This design was run with modified .lib files in place of the original ASAP7 PDK's. Gate delays, capacitances and power were changed (see the excerpt below), so these are not the results of the original ASAP7. The PDK's .lef, .gds and wire RC files are unchanged.

### src/rtl/ps2_frame_receiver_pkg.sv
// ps2_pkg: shared receive-FSM state type and PS/2 frame constants.
package ps2_pkg;
    typedef enum logic [1:0] {S_IDLE, S_DATA, S_PARITY, S_STOP} ps2_rx_state_t;
    localparam logic [7:0] PS2_BREAK_PREFIX = 8'hF0;
    localparam logic [7:0] PS2_EXT_PREFIX = 8'hE0;
    localparam int unsigned PS2_FRAME_BITS = 11;
endpackage

### src/rtl/ps2_frame_receiver_if.sv
// ps2_frame_receiver_if: raw PS/2 pins in, decoded key events out.
interface ps2_frame_receiver_if;
    logic PS2_clock;
    logic PS2_data;
    logic [7:0] PS2_code;
    logic PS2_code_ready;
    logic PS2_make_code;
    logic PS2_extended;
    logic PS2_error;
    modport master (output PS2_clock, PS2_data,
                    input PS2_code, PS2_code_ready, PS2_make_code, PS2_extended, PS2_error);
    modport slave (input PS2_clock, PS2_data,
                   output PS2_code, PS2_code_ready, PS2_make_code, PS2_extended, PS2_error);
endinterface

### src/rtl/ps2_frame_receiver_clock_filter.sv
// ps2_clock_filter: synchronises the PS/2 pins, debounces the clock and strobes its falling edge.
module ps2_clock_filter #(
    parameter int unsigned FILTER_LEN = 8
) (
    input  logic clk,
    input  logic rst,
    input  logic ps2_clk_i,
    input  logic ps2_data_i,
    output logic fall_o,
    output logic data_o
);
    localparam int unsigned CW = $clog2(FILTER_LEN) + 1;
    logic [1:0] clk_sync_q, data_sync_q;
    logic filt_q, filt_d, fall_q;
    logic [CW-1:0] cnt_q, cnt_d;
    logic diff, done;
    assign diff = clk_sync_q[1] != filt_q;
    assign done = cnt_q == CW'(FILTER_LEN - 1);
    always_comb begin
        cnt_d = (!diff || done) ? '0 : cnt_q + CW'(1);
        filt_d = (diff && done) ? clk_sync_q[1] : filt_q;
    end
    // Synchronisers idle high so reset release never looks like a falling edge.
    always_ff @(posedge clk or posedge rst) begin
        if (rst) begin
            clk_sync_q <= 2'b11;
            data_sync_q <= 2'b11;
            filt_q <= 1'b1;
            cnt_q <= '0;
            fall_q <= 1'b0;
        end else begin
            clk_sync_q <= {clk_sync_q[0], ps2_clk_i};
            data_sync_q <= {data_sync_q[0], ps2_data_i};
            filt_q <= filt_d;
            cnt_q <= cnt_d;
            fall_q <= filt_q & ~filt_d;
        end
    end
    assign fall_o = fall_q;
    assign data_o = data_sync_q[1];
endmodule

### src/rtl/ps2_frame_receiver.sv
// ps2_frame_receiver: deserialises PS/2 frames and folds F0/E0 prefixes into make/extended flags.
module ps2_frame_receiver
    import ps2_pkg::*;
#(
    parameter int unsigned FILTER_LEN = 8,
    parameter int unsigned TIMEOUT_COUNT = 50000
) (
    input logic Clock_50,
    input logic Reset,
    ps2_frame_receiver_if.slave ps2
);
    localparam int unsigned TW = $clog2(TIMEOUT_COUNT + 1);
    ps2_rx_state_t state_q, state_d;
    logic [2:0] bit_q, bit_d;
    logic [7:0] shift_q, shift_d, code_q, code_d;
    logic par_q, par_d, brk_q, brk_d, ext_q, ext_d;
    logic make_q, make_d, exto_q, exto_d, ready_q, ready_d, err_q, err_d;
    logic [TW-1:0] tmo_q, tmo_d;
    logic fall, data, good, tmo_hit;
    ps2_clock_filter #(.FILTER_LEN(FILTER_LEN)) u_filt (
        .clk(Clock_50), .rst(Reset), .ps2_clk_i(ps2.PS2_clock), .ps2_data_i(ps2.PS2_data),
        .fall_o(fall), .data_o(data)
    );
    assign good = data & (^{shift_q, par_q});
    assign tmo_hit = tmo_q == TW'(TIMEOUT_COUNT - 1);
    always_comb begin
        state_d = state_q;
        bit_d = bit_q;
        shift_d = shift_q;
        par_d = par_q;
        brk_d = brk_q;
        ext_d = ext_q;
        code_d = code_q;
        make_d = make_q;
        exto_d = exto_q;
        ready_d = 1'b0;
        err_d = 1'b0;
        tmo_d = (state_q == S_IDLE || fall) ? '0 : (tmo_hit ? tmo_q : tmo_q + TW'(1));
        if (fall) begin
            case (state_q)
                S_IDLE: begin
                    state_d = data ? S_IDLE : S_DATA;
                    bit_d = '0;
                    err_d = data;
                end
                S_DATA: begin
                    shift_d = {data, shift_q[7:1]};
                    bit_d = bit_q + 3'd1;
                    state_d = (bit_q == 3'd7) ? S_PARITY : S_DATA;
                end
                S_PARITY: begin
                    par_d = data;
                    state_d = S_STOP;
                end
                default: begin
                    state_d = S_IDLE;
                    if (!good) begin
                        err_d = 1'b1;
                        brk_d = 1'b0;
                        ext_d = 1'b0;
                    end else if (shift_q == PS2_BREAK_PREFIX) begin
                        brk_d = 1'b1;
                    end else if (shift_q == PS2_EXT_PREFIX) begin
                        ext_d = 1'b1;
                    end else begin
                        code_d = shift_q;
                        make_d = ~brk_q;
                        exto_d = ext_q;
                        ready_d = 1'b1;
                        brk_d = 1'b0;
                        ext_d = 1'b0;
                    end
                end
            endcase
        end else if (state_q != S_IDLE && tmo_hit) begin
            state_d = S_IDLE;
            err_d = 1'b1;
            brk_d = 1'b0;
            ext_d = 1'b0;
        end
    end
    always_ff @(posedge Clock_50 or posedge Reset) begin
        if (Reset) begin
            state_q <= S_IDLE;
            bit_q <= '0;
            shift_q <= '0;
            par_q <= 1'b0;
            brk_q <= 1'b0;
            ext_q <= 1'b0;
            code_q <= '0;
            make_q <= 1'b0;
            exto_q <= 1'b0;
            ready_q <= 1'b0;
            err_q <= 1'b0;
            tmo_q <= '0;
        end else begin
            state_q <= state_d;
            bit_q <= bit_d;
            shift_q <= shift_d;
            par_q <= par_d;
            brk_q <= brk_d;
            ext_q <= ext_d;
            code_q <= code_d;
            make_q <= make_d;
            exto_q <= exto_d;
            ready_q <= ready_d;
            err_q <= err_d;
            tmo_q <= tmo_d;
        end
    end
    assign ps2.PS2_code = code_q;
    assign ps2.PS2_code_ready = ready_q;
    assign ps2.PS2_make_code = make_q;
    assign ps2.PS2_extended = exto_q;
    assign ps2.PS2_error = err_q;
endmodule

### src/flat_wrapper.sv
// flat-port wrapper written by rule: the top's interface ports become plain ports
module ps2_frame_receiver_flat import ps2_pkg::*;
#(
    parameter int unsigned FILTER_LEN = 8,
    parameter int unsigned TIMEOUT_COUNT = 50000
)
  (Clock_50, Reset, ps2_PS2_clock, ps2_PS2_data, ps2_PS2_code, ps2_PS2_code_ready, ps2_PS2_make_code, ps2_PS2_extended, ps2_PS2_error);
  ps2_frame_receiver_if ps2_i ();
  input logic Clock_50;
  input logic Reset;
  input wire logic [$bits(ps2_i.PS2_clock)-1:0] ps2_PS2_clock;
  input wire logic [$bits(ps2_i.PS2_data)-1:0] ps2_PS2_data;
  output wire logic [$bits(ps2_i.PS2_code)-1:0] ps2_PS2_code;
  output wire logic [$bits(ps2_i.PS2_code_ready)-1:0] ps2_PS2_code_ready;
  output wire logic [$bits(ps2_i.PS2_make_code)-1:0] ps2_PS2_make_code;
  output wire logic [$bits(ps2_i.PS2_extended)-1:0] ps2_PS2_extended;
  output wire logic [$bits(ps2_i.PS2_error)-1:0] ps2_PS2_error;
  assign ps2_i.PS2_clock = ps2_PS2_clock;
  assign ps2_i.PS2_data = ps2_PS2_data;
  assign ps2_PS2_code = ps2_i.PS2_code;
  assign ps2_PS2_code_ready = ps2_i.PS2_code_ready;
  assign ps2_PS2_make_code = ps2_i.PS2_make_code;
  assign ps2_PS2_extended = ps2_i.PS2_extended;
  assign ps2_PS2_error = ps2_i.PS2_error;
  ps2_frame_receiver #(.FILTER_LEN(FILTER_LEN), .TIMEOUT_COUNT(TIMEOUT_COUNT)) u_core (.Clock_50(Clock_50), .Reset(Reset), .ps2(ps2_i));
endmodule
### config.mk
export PLATFORM = asap7
export DESIGN_NAME = ps2_frame_receiver_flat
export DESIGN_NICKNAME = d
export VERILOG_FILES = /design/src/rtl/ps2_frame_receiver_pkg.sv /design/src/rtl/ps2_frame_receiver_if.sv /design/src/rtl/ps2_frame_receiver_clock_filter.sv /design/src/rtl/ps2_frame_receiver.sv /design/src/flat_wrapper.sv
export SDC_FILE = /design/constraint.sdc
export NUM_CORES = 1
export LEC_CHECK = 0
export ABC_AREA = 1
export ABC_CLOCK_PERIOD_IN_PS = 800
export BUFFER_PORTS_ARGS = -buffer_cell BUFx4_ASAP7_75t_R
export CAP_MARGIN = 20
export CORE_AREA = 1 1 15 15.2
export CORNER = WC
export CTS_CLUSTER_DIAMETER = 10
export DETAILED_ROUTE_END_ITERATION = 6
export DIE_AREA = 0 0 16 16.2
export GPL_TIMING_DRIVEN = 0
export SYNTH_ARGS = -nofsm -noshare
export SYNTH_HDL_FRONTEND = slang
export SYNTH_SLANG_ARGS = --single-unit
export WC_NLDM_LIB_FILES = /design/modified/asap7sc7p5t_AO_RVT_SS_nldm_211120.lib /design/modified/asap7sc7p5t_INVBUF_RVT_SS_nldm_220122.lib /design/modified/asap7sc7p5t_OA_RVT_SS_nldm_211120.lib /design/modified/asap7sc7p5t_SIMPLE_RVT_SS_nldm_211120.lib /design/modified/asap7sc7p5t_SEQ_RVT_SS_nldm_220123.lib
### constraint.sdc
# times in ps, capacitances in fF
create_clock -name Clock_50 -period 800 [get_ports Clock_50]
set_input_delay 160 -clock Clock_50 [delete_from_list [all_inputs] [get_ports Clock_50]]
set_output_delay 160 -clock Clock_50 [all_outputs]
set_load 10 [all_outputs]
### asap7_excerpts/config.mk
# Some lines of asap7/config.mk
# The design's config.mk overrides what is set with ?=.
export DONT_USE_CELLS          = *x1p*_ASAP7* *xp*_ASAP7*
export DONT_USE_CELLS          += SDF* ICG*
export IO_PLACER_H             ?= M4
export IO_PLACER_V             ?= M5
export PLACE_DENSITY ?= 0.60
export MIN_ROUTING_LAYER       ?= M2
export MIN_CLK_ROUTING_LAYER   ?= M4
export MAX_ROUTING_LAYER       ?= M7
### asap7_excerpts/tech.lef
# Some lines of asap7/lef/asap7_tech_1x_201209.lef
LAYER M1
  TYPE ROUTING ;
  DIRECTION VERTICAL ;
  PITCH 0.036 ;
  WIDTH 0.018 ;
END M1
LAYER M2
  TYPE ROUTING ;
  DIRECTION HORIZONTAL ;
  WIDTH 0.018 ;
  PITCH 0.045 0.036 ;
END M2
LAYER M3
  TYPE ROUTING ;
  DIRECTION VERTICAL ;
  PITCH 0.036 ;
  WIDTH 0.018 ;
END M3
LAYER M4
  TYPE ROUTING ;
  DIRECTION HORIZONTAL ;
  PITCH 0.048 ;
  WIDTH 0.024 ;
END M4
LAYER M5
  TYPE ROUTING ;
  DIRECTION VERTICAL ;
  PITCH 0.048 ;
  WIDTH 0.024 ;
END M5
LAYER M6
  TYPE ROUTING ;
  DIRECTION HORIZONTAL ;
  PITCH 0.064 ;
  WIDTH 0.032 ;
END M6
LAYER M7
  TYPE ROUTING ;
  DIRECTION VERTICAL ;
  PITCH 0.064 ;
  WIDTH 0.032 ;
  TYPE ROUTING ;
  DIRECTION VERTICAL ;
END M7
# Some lines of asap7/lef/asap7sc7p5t_28_R_1x_220121a.lef
SITE asap7sc7p5t
  CLASS CORE ;
  SIZE 0.054 BY 0.270 ;
END asap7sc7p5t
### asap7_excerpts/setRC.tcl
# Some lines of asap7/setRC.tcl
# Resistance in kohm and capacitance in fF, per um of wire. Final timing uses extracted values instead.
set_layer_rc -layer M2 -resistance 4.62311E-02 -capacitance 1.84542E-01
set_layer_rc -layer M3 -resistance 3.63251E-02 -capacitance 1.53955E-01
set_layer_rc -layer M4 -resistance 2.03083E-02 -capacitance 1.89434E-01
set_layer_rc -layer M5 -resistance 1.93005E-02 -capacitance 1.71593E-01
set_layer_rc -layer M6 -resistance 1.18619E-02 -capacitance 1.76146E-01
set_layer_rc -layer M7 -resistance 1.25311E-02 -capacitance 1.47030E-01
set_wire_rc -signal -resistance 3.23151E-02 -capacitance 1.73323E-01
set_wire_rc -clock -resistance 5.13971E-02 -capacitance 1.44549E-01
### asap7_excerpts/modified/cells.lib
/* Modified .lib (not the original ASAP7 values) */
/* An excerpt, not the whole library; the values are the modified ones that the flow read. Cells:
   for some kinds of gate, the type with the most total area after synthesis of the first run. It
   also covers part of the worst setup path after layout of the first run. Delay tables are given
   for some arcs of that path, cut to the rows and columns near its slews and loads. The other
   tables are samples, cut to their first index points. All files have the units and conditions of
   the first. Other cells, attributes and tables are omitted. */
/* /design/modified/asap7sc7p5t_AO_RVT_SS_nldm_211120.lib (modified) */
library (asap7sc7p5t_AO_RVT_SS_nldm_211120) {
  delay_model : table_lookup;
  capacitive_load_unit (1,ff);
  leakage_power_unit : "1pW";
  time_unit : "1ps";
  voltage_unit : "1V";
  nom_voltage : 0.63;
  lu_table_template (delay_template_7x7_x1) {
    variable_1 : input_net_transition;
    variable_2 : total_output_net_capacitance;
  }
  cell (AO21x1_ASAP7_75t_R) {
    area : 0.08748;
    leakage_power () {
      value : 670.139;
    }
    pin (Y) {
      direction : output;
      function : "(A1 * A2) + (B)";
      timing () {
        related_pin : "A1";
        timing_sense : positive_unate;
        timing_type : combinational;
        cell_rise (delay_template_7x7_x1) {
          index_1 ("5, 10, 20");
          index_2 ("0.72, 1.44");
          values ( \
            "37.5315, 45.518", \
            "39.4521, 47.4433", \
            "43.1668, 51.1058" \
          );
        }
      }
    }
    pin (A1) {
      direction : input;
      capacitance : 0.442475;
    }
    pin (A2) {
      direction : input;
      capacitance : 0.454297;
    }
    pin (B) {
      direction : input;
      capacitance : 0.455061;
    }
  }
}
/* /design/modified/asap7sc7p5t_INVBUF_RVT_SS_nldm_220122.lib (modified) */
library (asap7sc7p5t_INVBUF_RVT_SS_nldm_211120) {
  lu_table_template (delay_template_7x7_x1) {
    variable_1 : input_net_transition;
    variable_2 : total_output_net_capacitance;
  }
  cell (BUFx12f_ASAP7_75t_R) {
    area : 0.26244;
    pin (Y) {
      direction : output;
      function : "A";
      timing () {
        related_pin : "A";
        timing_sense : positive_unate;
        timing_type : combinational;
        cell_rise (delay_template_7x7_x1) {
          index_1 ("10, 20, 40");
          index_2 ("11.52, 23.04");
          values ( \
            "30.2383, 38.0766", \
            "34.3198, 42.1849", \
            "41.6962, 49.5119" \
          );
        }
      }
    }
    pin (A) {
      direction : input;
      capacitance : 1.58833;
    }
  }
  cell (BUFx3_ASAP7_75t_R) {
    area : 0.08748;
    leakage_power () {
      value : 1301.27;
    }
    pin (Y) {
      direction : output;
      function : "A";
    }
    pin (A) {
      direction : input;
      capacitance : 0.429026;
    }
  }
  cell (INVx1_ASAP7_75t_R) {
    area : 0.04374;
    leakage_power () {
      value : 289.935;
    }
    pin (Y) {
      direction : output;
      function : "!A";
    }
    pin (A) {
      direction : input;
      capacitance : 0.381986;
    }
  }
  cell (INVx2_ASAP7_75t_R) {
    area : 0.05832;
    pin (Y) {
      direction : output;
      function : "!A";
      timing () {
        related_pin : "A";
        timing_sense : negative_unate;
        timing_type : combinational;
        cell_rise (delay_template_7x7_x1) {
          index_1 ("10, 20, 40, 80");
          index_2 ("1.44, 2.88, 5.76");
          values ( \
            "10.5057, 15.0726, 23.9856", \
            "13.8528, 18.6132, 27.522", \
            "18.3396, 25.0012, 34.7179", \
            "24.2278, 33.4568, 47.1391" \
          );
        }
      }
    }
    pin (A) {
      direction : input;
      capacitance : 0.732178;
    }
  }
}
/* /design/modified/asap7sc7p5t_OA_RVT_SS_nldm_211120.lib (modified) */
library (asap7sc7p5t_OA_RVT_SS_nldm_211120) {
  lu_table_template (delay_template_7x7_x1) {
    variable_1 : input_net_transition;
    variable_2 : total_output_net_capacitance;
  }
  cell (OAI21x1_ASAP7_75t_R) {
    area : 0.11664;
    leakage_power () {
      value : 1298.26;
    }
    pin (Y) {
      direction : output;
      function : "(!A1 * !A2) + (!B)";
      timing () {
        related_pin : "A1";
        timing_sense : negative_unate;
        timing_type : combinational;
        cell_fall (delay_template_7x7_x1) {
          index_1 ("10, 20, 40");
          index_2 ("0.72, 1.44, 2.88");
          values ( \
            "10.4882, 13.3428, 18.9187", \
            "12.5408, 15.5907, 21.1909", \
            "15.607, 19.2178, 25.5887" \
          );
        }
      }
    }
    pin (A1) {
      direction : input;
      capacitance : 0.956263;
    }
    pin (A2) {
      direction : input;
      capacitance : 0.813161;
    }
    pin (B) {
      direction : input;
      capacitance : 1.08583;
    }
  }
}
/* /design/modified/asap7sc7p5t_SIMPLE_RVT_SS_nldm_211120.lib (modified) */
library (asap7sc7p5t_SIMPLE_RVT_SS_nldm_211120) {
  lu_table_template (delay_template_7x7_x1) {
    variable_1 : input_net_transition;
    variable_2 : total_output_net_capacitance;
  }
  power_lut_template (power_template_7x7_x1) {
    variable_1 : input_transition_time;
    variable_2 : total_output_net_capacitance;
  }
  cell (AND3x1_ASAP7_75t_R) {
    area : 0.08748;
    leakage_power () {
      value : 814.212;
    }
    pin (Y) {
      direction : output;
      function : "(A * B * C)";
      timing () {
        related_pin : "A";
        timing_sense : positive_unate;
        timing_type : combinational;
        cell_rise (delay_template_7x7_x1) {
          index_1 ("5, 10");
          index_2 ("0.72, 1.44, 2.88");
          values ( \
            "35.5993, 42.0753, 53.3103", \
            "36.9431, 43.3809, 54.648" \
          );
        }
      }
    }
    pin (A) {
      direction : input;
      capacitance : 0.406014;
    }
    pin (B) {
      direction : input;
      capacitance : 0.378238;
    }
    pin (C) {
      direction : input;
      capacitance : 0.377654;
    }
  }
  cell (NAND2x1_ASAP7_75t_R) {
    area : 0.08748;
    leakage_power () {
      value : 734.328;
    }
    pin (Y) {
      direction : output;
      function : "(!A) + (!B)";
      internal_power () {
        related_pin : "B";
        rise_power (power_template_7x7_x1) {
          index_1 ("5, 10, 20");
          index_2 ("0.72, 1.44");
          values ( \
            "0.143996, 0.1485", \
            "0.138082, 0.143721", \
            "0.133489, 0.136531" \
          );
        }
      }
    }
    pin (A) {
      direction : input;
      capacitance : 0.647429;
    }
    pin (B) {
      direction : input;
      capacitance : 0.647111;
    }
  }
  cell (NAND3x2_ASAP7_75t_R) {
    area : 0.2916;
    pin (Y) {
      direction : output;
      function : "(!A) + (!B) + (!C)";
      timing () {
        related_pin : "A";
        timing_sense : negative_unate;
        timing_type : combinational;
        cell_rise (delay_template_7x7_x1) {
          index_1 ("10, 20, 40, 80");
          index_2 ("5.76, 11.52, 23.04");
          values ( \
            "27.322, 43.9748, 76.6819", \
            "30.4185, 47.0908, 79.8707", \
            "36.5514, 53.3881, 86.0593", \
            "48.7118, 66.1952, 98.7554" \
          );
        }
      }
    }
    pin (A) {
      direction : input;
      capacitance : 1.72707;
    }
    pin (B) {
      direction : input;
      capacitance : 1.68649;
    }
    pin (C) {
      direction : input;
      capacitance : 1.54439;
    }
  }
  cell (NOR2x1_ASAP7_75t_R) {
    area : 0.08748;
    leakage_power () {
      value : 581.588;
    }
    pin (Y) {
      direction : output;
      function : "(!A * !B)";
      timing () {
        related_pin : "A";
        timing_sense : negative_unate;
        timing_type : combinational;
        cell_rise (delay_template_7x7_x1) {
          index_1 ("5, 10");
          index_2 ("0.72, 1.44, 2.88");
          values ( \
            "14.363, 19.1526, 28.6273", \
            "16.0441, 20.8692, 30.3828" \
          );
        }
      }
      internal_power () {
        related_pin : "B";
        rise_power (power_template_7x7_x1) {
          index_1 ("5, 10, 20");
          index_2 ("0.72, 1.44");
          values ( \
            "0.118182, 0.119902", \
            "0.115013, 0.117076", \
            "0.112457, 0.114135" \
          );
        }
      }
    }
    pin (A) {
      direction : input;
      capacitance : 0.930803;
    }
    pin (B) {
      direction : input;
      capacitance : 0.946097;
    }
  }
  cell (OR3x1_ASAP7_75t_R) {
    area : 0.08748;
    leakage_power () {
      value : 468.679;
    }
    pin (Y) {
      direction : output;
      function : "(A) + (B) + (C)";
      timing () {
        related_pin : "A";
        timing_sense : positive_unate;
        timing_type : combinational;
        cell_rise (delay_template_7x7_x1) {
          index_1 ("5, 10, 20");
          index_2 ("0.72, 1.44");
          values ( \
            "25.6036, 32.0898", \
            "27.9247, 34.4429", \
            "32.5536, 39.0372" \
          );
        }
      }
    }
    pin (A) {
      direction : input;
      capacitance : 0.417376;
    }
    pin (B) {
      direction : input;
      capacitance : 0.388286;
    }
    pin (C) {
      direction : input;
      capacitance : 0.388682;
    }
  }
  cell (TIEHIx1_ASAP7_75t_R) {
    area : 0.04374;
    leakage_power () {
      value : 0.677112;
    }
    pin (H) {
      direction : output;
      function : "1";
    }
  }
  cell (XOR2x2_ASAP7_75t_R) {
    area : 0.16038;
    leakage_power () {
      value : 1909.09;
    }
    pin (Y) {
      direction : output;
      function : "(A * !B) + (!A * B)";
      timing () {
        related_pin : "A";
        timing_sense : positive_unate;
        timing_type : combinational;
        when : "!B";
        cell_rise (delay_template_7x7_x1) {
          index_1 ("5, 10, 20");
          index_2 ("1.44, 2.88");
          values ( \
            "41.1437, 48.7484", \
            "42.9579, 50.5464", \
            "46.0831, 53.6713" \
          );
        }
      }
    }
    pin (A) {
      direction : input;
      capacitance : 0.745584;
    }
    pin (B) {
      direction : input;
      capacitance : 0.793017;
    }
  }
}
/* /design/modified/asap7sc7p5t_SEQ_RVT_SS_nldm_220123.lib (modified) */
library (asap7sc7p5t_SEQ_RVT_SS_nldm_220123) {
  lu_table_template (delay_template_7x7) {
    variable_1 : input_net_transition;
    variable_2 : total_output_net_capacitance;
  }
  power_lut_template (passive_power_template_7x1) {
    variable_1 : input_transition_time;
  }
  cell (DFFASRHQNx1_ASAP7_75t_R) {
    area : 0.37908;
    leakage_power () {
      value : 1681.84;
    }
    pin (QN) {
      direction : output;
      function : "IQN";
      timing () {
        related_pin : "CLK";
        timing_sense : non_unate;
        timing_type : rising_edge;
        cell_fall (delay_template_7x7) {
          index_1 ("40, 80, 160");
          index_2 ("2.88, 5.76");
          values ( \
            "104.712, 123.19", \
            "114.66, 133.157", \
            "128.754, 147.254" \
          );
        }
      }
    }
    pin (CLK) {
      direction : input;
      capacitance : 0.381904;
      internal_power () {
        when : "(!D * !RESETN * !SETN * !QN)";
        rise_power (passive_power_template_7x1) {
          index_1 ("5, 10");
          values ( \
            "0.125238, 0.124311" \
          );
        }
      }
    }
    pin (D) {
      direction : input;
      capacitance : 0.464474;
    }
    pin (RESETN) {
      direction : input;
      capacitance : 0.619542;
    }
    pin (SETN) {
      direction : input;
      capacitance : 0.903241;
    }
    ff (IQN,IQNN) {
      clear : "!SETN";
      clocked_on : "CLK";
      next_state : "!D";
      preset : "!RESETN";
    }
  }
}
The following results are with the modified .lib, not the original.
Cells and area after synthesis of the first run, for the excerpt's cell types
{"cell_type": "DFFASRHQNx1", "count": 54, "area_um2": 20.470}
{"cell_type": "NAND2x1", "count": 67, "area_um2": 5.861}
{"cell_type": "NOR2x1", "count": 26, "area_um2": 2.274}
{"cell_type": "INVx1", "count": 50, "area_um2": 2.187}
{"cell_type": "OAI21x1", "count": 17, "area_um2": 1.983}
{"cell_type": "AO21x1", "count": 16, "area_um2": 1.400}
{"cell_type": "INVx2", "count": 19, "area_um2": 1.108}
{"cell_type": "OR3x1", "count": 10, "area_um2": 0.875}
{"cell_type": "XOR2x2", "count": 5, "area_um2": 0.802}
{"cell_type": "AND3x1", "count": 7, "area_um2": 0.612}
{"cell_type": "BUFx3", "count": 6, "area_um2": 0.525}
{"cell_type": "NAND3x2", "count": 1, "area_um2": 0.292}
{"cell_type": "BUFx12f", "count": 1, "area_um2": 0.262}
{"cell_type": "TIEHIx1", "count": 1, "area_um2": 0.044}
{"cell_type": "other types (16)", "count": 67, "area_um2": 9.010}
{"cell_type": "total", "count": 347, "area_um2": 47.706}

Cell delays on the worst setup path of the routed design of the first run
With extracted wires. A load is pins plus wire; the timer also models wire resistance, so a delay can differ from the table's value at that load.
{"block": "layout_launch", "kind": "reg2reg", "launch_clk_at_ps": 93.6}
{"cell_type": "DFFASRHQNx1", "arc": "CLK->QN", "edges": "rise->fall", "wire_delay_in_ps": 0.0, "input_slew_ps": 46.1, "fanout": 5, "load_cap_fF": 4.23, "arc_delay_ps": 114.6}
{"cell_type": "INVx2", "arc": "A->Y", "edges": "fall->rise", "wire_delay_in_ps": 0.5, "input_slew_ps": 68.4, "fanout": 4, "load_cap_fF": 3.18, "arc_delay_ps": 32.3}
{"cell_type": "NAND2x1", "arc": "B->Y", "edges": "rise->fall", "wire_delay_in_ps": 0.1, "input_slew_ps": 39.2, "fanout": 1, "load_cap_fF": 0.73, "arc_delay_ps": 15.4}
{"cell_type": "NAND2x1", "arc": "A->Y", "edges": "fall->rise", "wire_delay_in_ps": 0.1, "input_slew_ps": 16.9, "fanout": 1, "load_cap_fF": 0.87, "arc_delay_ps": 17.7}
{"cell_type": "NAND2x1", "arc": "B->Y", "edges": "rise->fall", "wire_delay_in_ps": 0.1, "input_slew_ps": 20.4, "fanout": 2, "load_cap_fF": 2.18, "arc_delay_ps": 18.1}
{"cell_type": "NAND2x2", "arc": "A->Y", "edges": "fall->rise", "wire_delay_in_ps": 0.2, "input_slew_ps": 24.2, "fanout": 2, "load_cap_fF": 2.37, "arc_delay_ps": 21.8}
{"cell_type": "NAND2x2", "arc": "B->Y", "edges": "rise->fall", "wire_delay_in_ps": 0.1, "input_slew_ps": 25.3, "fanout": 3, "load_cap_fF": 2.39, "arc_delay_ps": 15.4}
{"cell_type": "INVx2", "arc": "A->Y", "edges": "fall->rise", "wire_delay_in_ps": 0.2, "input_slew_ps": 17.2, "fanout": 1, "load_cap_fF": 1.12, "arc_delay_ps": 11.8}
{"cell_type": "OAI21x1", "arc": "A1->Y", "edges": "rise->fall", "wire_delay_in_ps": 0.1, "input_slew_ps": 12.4, "fanout": 1, "load_cap_fF": 1.76, "arc_delay_ps": 15.1}
{"cell_type": "NAND3x2", "arc": "A->Y", "edges": "fall->rise", "wire_delay_in_ps": 0.1, "input_slew_ps": 30.2, "fanout": 6, "load_cap_fF": 7.88, "arc_delay_ps": 38.8}
{"cell_type": "INVx8", "arc": "A->Y", "edges": "rise->fall", "wire_delay_in_ps": 1.8, "input_slew_ps": 69.3, "fanout": 10, "load_cap_fF": 10.11, "arc_delay_ps": 25.7}
{"cell_type": "NAND2x2", "arc": "B->Y", "edges": "fall->rise", "wire_delay_in_ps": 0.6, "input_slew_ps": 31.2, "fanout": 2, "load_cap_fF": 2.32, "arc_delay_ps": 21.3}
{"cell_type": "BUFx12f", "arc": "A->Y", "edges": "rise->rise", "wire_delay_in_ps": 0.2, "input_slew_ps": 24.5, "fanout": 10, "load_cap_fF": 13.55, "arc_delay_ps": 36.7}
{"cell_type": "NAND2x2", "arc": "B->Y", "edges": "rise->fall", "wire_delay_in_ps": 2.0, "input_slew_ps": 28.2, "fanout": 1, "load_cap_fF": 1.41, "arc_delay_ps": 13.5}
{"cell_type": "NAND2x2", "arc": "B->Y", "edges": "fall->rise", "wire_delay_in_ps": 0.1, "input_slew_ps": 13.9, "fanout": 1, "load_cap_fF": 0.49, "arc_delay_ps": 10.9}
{"block": "layout_capture", "arrival_ps": 508.9, "required_ps": 871.8, "path_slack_ps": 363.0}

The following results are with the modified .lib, not the original.
==> impl_results.md, run 1 <==
* Status: finished, final reports clean
* Routed vias/inst at 5.093
* Worst Max-Slew Pin Slew at 117.4 ps
* Hold EP: u_core.u_filt.clk_sync_q[1]
* Largest cells by area after synthesis: DFFASRHQNx1, NAND2x1, NAND2x2
* Peak supply drop at 718.2 uV
* Vias in the first global route at 2612
* Reg2reg path depth at 14
* Total vias in the final route at ~2.7k
* Sequential area share after synthesis at 0.4291
* Worst relative slew slack at 0.6332
* Post-Syn Area at 47.71 um^2
* Routed Antenna Nets at 0
* Final setup violation count at 0
* Primary FF master, synth: DFFASRHQNx1
* Compound-Gate Fraction of Synth Area at 0.08710
* Drt wl/cell at 1.248 um
* Number of antenna diodes at 0
* Final std cells w/o fill at 529
* Most frequent CP cell: NAND2x2
* GRT Overall Usage at 0.03365
* Ys async rst share at 1.000
* Clock share of power at 0.250
* Most frequent cell after synthesis: NAND2x1
* Die height at 16.20 um
* Detailed Route Iter0 Violations at 55
* Worst setup SP type: register
* DIE WIDTH at between 15 and 20 um
* Nets at 428
* Slowest cell on crit path: DFFASRHQNx1
* Power Internal at between 0.00005 and 0.00006 W
* Worst r2r dst: u_core.ps2.PS2_code[0]
* Crit. End Element: register
* Full die area at 259.2 um^2
* Yosys cell types at 30
* Post-synth top area share at 0.4291
* Worst hold path type: reg -> reg
* Seq pwr share at 0.332
* PD cells at roughly 1900 mW/mm^2
* Clock buffer depth at 2
* DRC Markers at 0
* Wire length on M4 at a little under 30 um
* Simple-gate share of the synthesized area at 0.3597
* Yosys top cell by area: DFFASRHQNx1
* Synth Instances at 347
* Starting Density at 0.2439
* Switching Fraction at 0.5011
* Synth warn at 1
* Clock Tree Root: BUFx4
* CTS tree: built
* Initial DRT Pass Iterations at 2
* Largest net degree at the start of global routing at 20
* Core area at a little under 200 um^2
* CP Max Fanout at 10
* Fillers at 889
* Area Growth Syn to Fin at 17.73%
* Syn_area_per_cell at around 0.14 um^2
* Critical-path cell list: INVx2 > NAND2x1 > NAND2x1 > NAND2x1 > NAND2x2 > NAND2x2 > INVx2 > OAI21x1 > NAND3x2 > INVx8 > NAND2x2 > BUFx12f > NAND2x2 > NAND2x2
* P_sw at between 0.00005 and 0.00006 W
* Clock Latency Late Sink at 94 ps
* Cell Count Post-Placement at 521
* Share of layout cells above drive strength 1 at 0.2353
* IO Count at 16
* FMAX at 2288 MHz
* Adder-cell share of the synthesized area at 0
* Cts repair resizes at 0
* Tcrit/Tclk final at 0.5463
* Dpl hpwl at roughly 500 um
* Crit path DAT at about 510 ps
* Leak at around 310 nW
* Critical path's largest stage delay at 115 ps
* Top post-synthesis cells by count: NAND2x1, DFFASRHQNx1, INVx1, NOR2x1, NAND2x2
* First-pass GRT wire length at between 1000 and 1500 um
* Row count at 52
* Clk sink count at 54
* Final Hold Viols at 0
* Grt ovf at 0
* Cts bufs inserted at 5
* Largest family of logic cells by synthesized area: simple AND/OR/NAND/NOR gates
* Storage cell area at 20.47 um^2
* Final setup TNS at 0 ps
* Hold-fix buffers, CTS at 0
* WL M2 at 289 um
* Fin util at 0.2871
* H-Tree Depth at 2
* Crit path time final at 437.0 ps
* Power, Total at 0.0001056 W
* CP required at 872 ps
* Hold Crit Depth at 1
* Clk pin slew, worst setup/hold paths at 46 ps
* RSZ-0062 raised after global routing: no
* Hold WS at between 50 and 60 ps
* R2r startpoint: u_core.shift_q[5]
* Gate power share at 0.418
* Yosys reg bits at 54
* Final Skew at around 5.6 ps
* M3 wire len at 332 um
* Critical path class: reg -> reg
* Buf/Inv on CP at 4
* Hold_sp: u_core.u_filt.clk_sync_q[0]
* Max Cap Viol at 0
* Post-CTS Setup Bufs at 0
* Max-slew violations at 0
* Routed WL at 660 um
* Top delay family on crit path: simple AND/OR/NAND/NOR gates
* Reg2Reg Setup Slack at ~360 ps
* Final GP Congestion at roughly 0.52
* Buffers on Ports at 15
* Area of the multi-input gates at 22.12 um^2
* XOR/XNOR Fraction of Synth Area at 0.01681
-- state kept, by name, indices dropped and copies added, names as in the netlist --
name / flops
u_core.ps2.PS2_code: 8
u_core.state_q: 2
u_core.par_q: 1
u_core.ext_q: 1
u_core.u_filt.data_sync_q: 2
u_core.u_filt.fall_o: 1
u_core.brk_q: 1
u_core.ps2.PS2_error: 1
u_core.shift_q: 8
u_core.bit_q: 3
u_core.u_filt.clk_sync_q: 2
u_core.ps2.PS2_make_code: 1
u_core.u_filt.cnt_q: 4
u_core.tmo_q: 16
u_core.ps2.PS2_code_ready: 1
u_core.ps2.PS2_extended: 1
u_core.u_filt.filt_q: 1
-- power groups by stage --
| stage | registers, W | logic, W | clock network [W] |
|---|---|---|---|
| finish | 0.0000350 | 0.0000442 | 0.0000264 |
| global route | 0.0000357 | 0.0000477 | 0.0000298 |
| CTS | 0.0000351 | 0.0000448 | 0.0000277 |
| detailed placement | 0.0000359 | 0.0000446 | 0 |
| global placement | 0.0000357 | 0.0000431 | 0 |
| floorplan | 0.0000351 | 0.0000389 | 0 |
-- per-layer routing --
| layer | share of wire | vias to the layer above | global-route usage |
|---|---|---|---|
| M3 | 0.50 | 66 | 0.06752 |
| M1 | - | 1135 | - |
| M5 | 0.012 | 0 | 0.006913 |
| M7 | 0 | - | 0 |
| M2 | 0.44 | 1484 | 0.07822 |
| M4 | 0.044 | 9 | 0.01091 |
| M6 | 0 | 0 | 0 |
-- stage by stage --
stage          setup WS [ps]  cell area [um^2]
2_1_floorplan          357.5             50.02
3_3_place_gp           221.6             54.59
3_5_place_dp           365.9             55.24
4_1_cts                359.1             56.16
5_1_grt                340.2             56.16
6_report               363.0             56.16
-- how the worst max path moves through the flow --
stage                                  from                     endpoint  slack (ps)  cells after the start
after floorplan                       Reset  u_core.u_filt.clk_sync_q[0]         358                      1
after global placement                Reset  u_core.u_filt.clk_sync_q[0]         222                      2
after detailed placement  u_core.shift_q[5]       u_core.ps2.PS2_code[1]         366                     14
after CTS                 u_core.shift_q[5]       u_core.ps2.PS2_code[1]         359                     14
after global routing      u_core.shift_q[2]       u_core.ps2.PS2_code[3]         340                     14
final                     u_core.shift_q[5]       u_core.ps2.PS2_code[0]         363                     14
-- layout by cell type (no fill, tap or decap), types with 3 or more instances in the layout --
master	n
BUFx3	6
AND4x1	3
OR3x1	10
BUFx4	20
INVx1	50
NAND2x2	24
AND3x1	7
TIEHIx1	54
INVx2	20
BUFx2	6
XOR2x2	5
NAND3x1	18
NOR2x1	26
AO21x1	16
DFFASRHQNx1	54
OAI21x1	17
NAND2x1	67
-- kinds of logic after synthesis --
group | Yosys count
other cells | 1
simple gates | 161
compound gates | 39
xor+xnor | 5
buf+inv | 87
flops | 54
-- area by class of cell --
| cell class | instances | area share |
|---|---|---|
| plain buffers | 15 | 0.02648 |
| clock buffers | 6 | 0.01376 |
| clock inverters | 2 | 0.002596 |
| inverters | 72 | 0.06412 |
| multi-input cells | 205 | 0.3938 |
| flip-flops and latches | 54 | 0.3645 |
| well taps | 104 | 0.05400 |
| tie cells | 54 | 0.04206 |
| repair buffers | 17 | 0.03868 |
Power figures use the tool's default switching activity.
==> inputs of run 2 (changes only) <==
--- a/config.mk
+++ b/config.mk
@@ -5,15 +5,15 @@
 export SDC_FILE = /design/constraint.sdc
 export NUM_CORES = 1
 export LEC_CHECK = 0
-export ABC_AREA = 1
-export ABC_CLOCK_PERIOD_IN_PS = 800
+export ABC_AREA = 0
+export ABC_CLOCK_PERIOD_IN_PS = 453
 export BUFFER_PORTS_ARGS = -buffer_cell BUFx4_ASAP7_75t_R
 export CAP_MARGIN = 20
-export CORE_AREA = 1 1 15 15.2
+export CORE_AREA = 1 1 13.7 13.9
 export CORNER = WC
 export CTS_CLUSTER_DIAMETER = 10
 export DETAILED_ROUTE_END_ITERATION = 6
-export DIE_AREA = 0 0 16 16.2
+export DIE_AREA = 0 0 14.7 14.9
 export GPL_TIMING_DRIVEN = 0
 export SYNTH_ARGS = -nofsm -noshare
 export SYNTH_HDL_FRONTEND = slang
==> constraint.sdc (replaced) <==
# times in ps, capacitances in fF
create_clock -name Clock_50 -period 453 [get_ports Clock_50]
set_input_delay 90.6 -clock Clock_50 [delete_from_list [all_inputs] [get_ports Clock_50]]
set_output_delay 90.6 -clock Clock_50 [all_outputs]
set_load 10 [all_outputs]
The following results are with the modified .lib, not the original.
==> run 2 against run 1 <==
Net effect:
- the run now ends with setup timing unresolved
- synthesized cell count decreased by 24%
- worst setup slack lost 530 ps
- final cell count down 15%
- routed wire length decreased by 1.2%
- via count is 6.3% lower
- global-route usage increased by 0.47 points
- combinational power shrank 64%
- die area is 15% lower
- clock power is 53% higher
- non-clock buffer count is 25 higher
- critical path type unchanged
- critical endpoint is now u_core.tmo_q[15]
- largest cell class is now flip-flops and latches
- largest power group is now sequential cells
==> impl_results.md, run 2 <==
* RSZ-0062 raised after global routing: yes
* Syn_area_per_cell at 0.1494 um^2 (+8.7%)
* GRT Overall Usage at 0.03835 (+0.004707)
* Final setup TNS at -1571 ps (-1571 ps)
* DIE WIDTH at 14.70 um (-8.1%)
* Share of layout cells above drive strength 1 at 0.2978 (+0.06246)
* Ys async rst share at 1.000 (unchanged)
* Sequential area share after synthesis at 0.5171 (+0.08803)
* Routed Antenna Nets at 0 (unchanged)
* Worst setup SP type: register
* Core area at 160.4 um^2 (-18%)
* Routed WL at 652 um (-1.2%)
* Dpl hpwl at 436 um (-15%)
* Switching Fraction at 0.4293 (-0.07173)
* P_sw at 0.00004263 W (-19%)
* Clk pin slew, worst setup/hold paths at 44 ps (-2 ps)
* Post-synth top area share at 0.5171 (+0.08803)
* Total vias in the final route at 2525 (-6.3%)
* Drt wl/cell at 1.449 um (+16%)
* Leak at 327.2 nW (+4.6%)
* Clock Tree Root: BUFx4
* Post-route cell area at 50.51 um^2 (-10%)
* Crit. End Element: register
* Crit path time final at 621.6 ps (+184.6 ps)
* Synth warn at 1 (unchanged)
* Initial DRT Pass Iterations at 5 (+3)
* Failing checks: setup timing
* Worst relative slew slack at 0.6277 (-0.005459)
* Crit path DAT at 692 ps (+183 ps)
* Clock share of power at 0.406 (+0.156)
* Yosys top cell by area: DFFASRHQNx1
* Area Growth Syn to Fin at 27.59%
* Routed vias/inst at 5.611 (+10%)
* Vias in the first global route at 2425 (-7.2%)
* Tcrit/Tclk final at 1.372 (+0.8259)
* Final setup violation count at 20 (+20)
* PD cells at 1966 mW/mm^2 (+4.6%)
* CP Max Fanout at 5 (-5)
* XOR/XNOR Fraction of Synth Area at 0.05304 (+0.03623)
* Critical path class: reg -> reg
* Max-slew violations at 0 (unchanged)
* Storage cell area at 20.47 um^2 (unchanged)
* Cts bufs inserted at 5 (unchanged)
* CTS tree: built
* Clock buffer depth at 2 (unchanged)
* IO Count at 16 (unchanged)
* Adder-cell share of the synthesized area at 0 (unchanged)
* DRC Markers at 0 (unchanged)
* Gate power share at 0.162 (-0.256)
* Seq pwr share at 0.433 (+0.101)
* Buffers on Ports at 15 (unchanged)
* Top post-synthesis cells by count: DFFASRHQNx1, AND3x1, INVx1, BUFx2, NAND2x1
* Commonest cells after routing, fill and taps aside: DFFASRHQNx1, TIEHIx1, INVx1, AND3x1, BUFx6f
* Row count at 47 (-9.6%)
* H-Tree Depth at 2 (unchanged)
* Clock Latency Late Sink at 95 ps (about the same)
* Power, Total at 0.00009931 W (-6.0%)
* Worst Max-Slew Pin Slew at 119.1 ps (+1.747 ps)
* Number of antenna diodes at 0 (unchanged)
* Final std cells w/o fill at 450 (-15%)
* Cell Count Post-Placement at 429 (-18%)
* Final Hold Viols at 0 (unchanged)
* Starting Density at 0.2469 (+0.002975)
* Reg2Reg Setup Slack at -169 ps (-532 ps)
* Max Cap Viol at 0 (unchanged)
* Grt ovf at 0 (unchanged)
* Final WS setup at -168.6 ps (-531.6 ps)
* Status: finished with violations
* Final Skew at 6.037 ps (+0.4810 ps)
* Nets at 359 (-16%)
* Compound-Gate Fraction of Synth Area at 0.1315 (+0.04439)
* Area of the multi-input gates at 15.95 um^2 (-28%)
* Largest family of logic cells by synthesized area: simple AND/OR/NAND/NOR gates
* Place WS at -194.0 ps (-560.0 ps)
* Placed Area at 47.11 um^2 (-15%)
* Most flop-heavy register: u_core.tmo_q
* Post-Syn Area at 39.59 um^2 (-17%)
* CP required at 523 ps (-348 ps)
* Simple-gate share of the synthesized area at 0.2136 (-0.1461)
* Yosys cell types at 28 (-6.7%)
* Synth Instances at 265 (-24%)
* First-pass GRT wire length at 1113 um (-5.9%)
* Largest cells by area after synthesis: DFFASRHQNx1, AND3x1, BUFx2
* Fillers at 716 (-19%)
* Clk sink count at 54 (unchanged)
* Primary FF master, synth: DFFASRHQNx1
* Worst hold path type: in -> reg
* Final GP Congestion at 0.5271 (+1.0%)
* Power Internal at 0.00005635 W (+7.6%)
* Max reg flops at 16 (unchanged)
* Die height at 14.90 um (-8.0%)
* Full die area at 219.0 um^2 (-15%)
* Most frequent cell after synthesis: DFFASRHQNx1
* Yosys reg bits at 54 (unchanged)
* Peak supply drop at 691.4 uV (-3.7%)
* Detailed Route Iter0 Violations at 129 (+130%)
* FMAX at 1609 MHz (-30%)
* Largest net degree at the start of global routing at 21 (+5.0%)
==> run 2: changes by cell type after synthesis, sizes merged, moves of 5 or more <==
cell   delta
INV      -43
OA21     +10
BUF      +12
OAI21    -10
OR4       +5
XNOR2     +8
NAND2    -72
AND3     +23
NOR2     -19
NAND3    -19
AOI21    +13
==> run 2: worst max-delay path, stage by stage, from the launching register on <==
cell	delay, ps
DFFASRHQNx1	100
OR4x2	110
OR5x2	108
OR5x1	115
OR4x1	101
XNOR2x1	31
AND2x4	35
==> run 2: what timing repair did <==
| action | in CTS | in global routing |
|---|---|---|
| pin swaps | 16 | 5 |
| hold buffers | 0 | 0 |
| endpoints found under the setup margin | 25 | 25 |
| setup buffers | 20 | 3 |
| gates cloned | 1 | 0 |
| gates resized for setup | 10 | 0 |
==> run 2: worst paths after layout <==
path / cells after the start / to / from
min in group asynchronous: 2 / u_core.ps2.PS2_code_ready / Reset
hold reg to reg: 1 / u_core.u_filt.clk_sync_q[1] / u_core.u_filt.clk_sync_q[0]
setup / recovery: 6 / u_core.tmo_q[15] / u_core.tmo_q[3]
setup reg to reg: 6 / u_core.tmo_q[15] / u_core.tmo_q[3]
hold / removal: 1 / u_core.u_filt.clk_sync_q[0] / ps2_PS2_clock
max in group asynchronous: 4 / u_core.u_filt.clk_sync_q[1] / Reset
==> run 2: logic make-up (layout without fill, tap and decap cells) <==
group                  count (synthesis)  after routing
AND/OR/NAND/NOR                       92             92
AO/OA/AOI/OAI                         49             49
buffers and inverters                 56             94
flip-flops                            54             54
other                                  1             54
XOR/XNOR                              13             13
==> run 2: routing by layer <==
metal,global-route usage,up-vias,share of wire,routed length [um]
M4,0.01525,9,0.078,51
M5,0.006696,0,0.0092,6
M3,0.07385,96,0.50,327
M7,0,-,0,0
M6,0,0,0,0
M1,-,985,-,-
M2,0.09163,1435,0.41,266
==> run 2: stage by stage <==
step                        util  hold WS (ps)
after floorplan                -         58.20
after global placement    0.2901         58.71
after detailed placement  0.2938         59.07
after CTS                 0.3150         8.754
after global routing      0.3150         2.595
final                     0.3150         9.894
==> run 2: final cells by class <==
cell class,count,area share
clock buffers,5,0.01010
clock inverters,3,0.003464
multi-input cells,154,0.3158
repair buffers,41,0.1123
inverters,29,0.02540
plain buffers,16,0.02656
well taps,94,0.05427
tie cells,54,0.04677
flip-flops and latches,54,0.4053
==> run 2: power groups by stage <==
stage	clock network (W)	registers [W]	logic, W
after floorplan	0	0.0000439	0.0000134
after global placement	0	0.0000441	0.0000148
after detailed placement	0	0.0000442	0.0000160
after CTS	0.0000416	0.0000430	0.0000163
after global routing	0.0000452	0.0000432	0.0000175
final	0.0000403	0.0000430	0.0000161
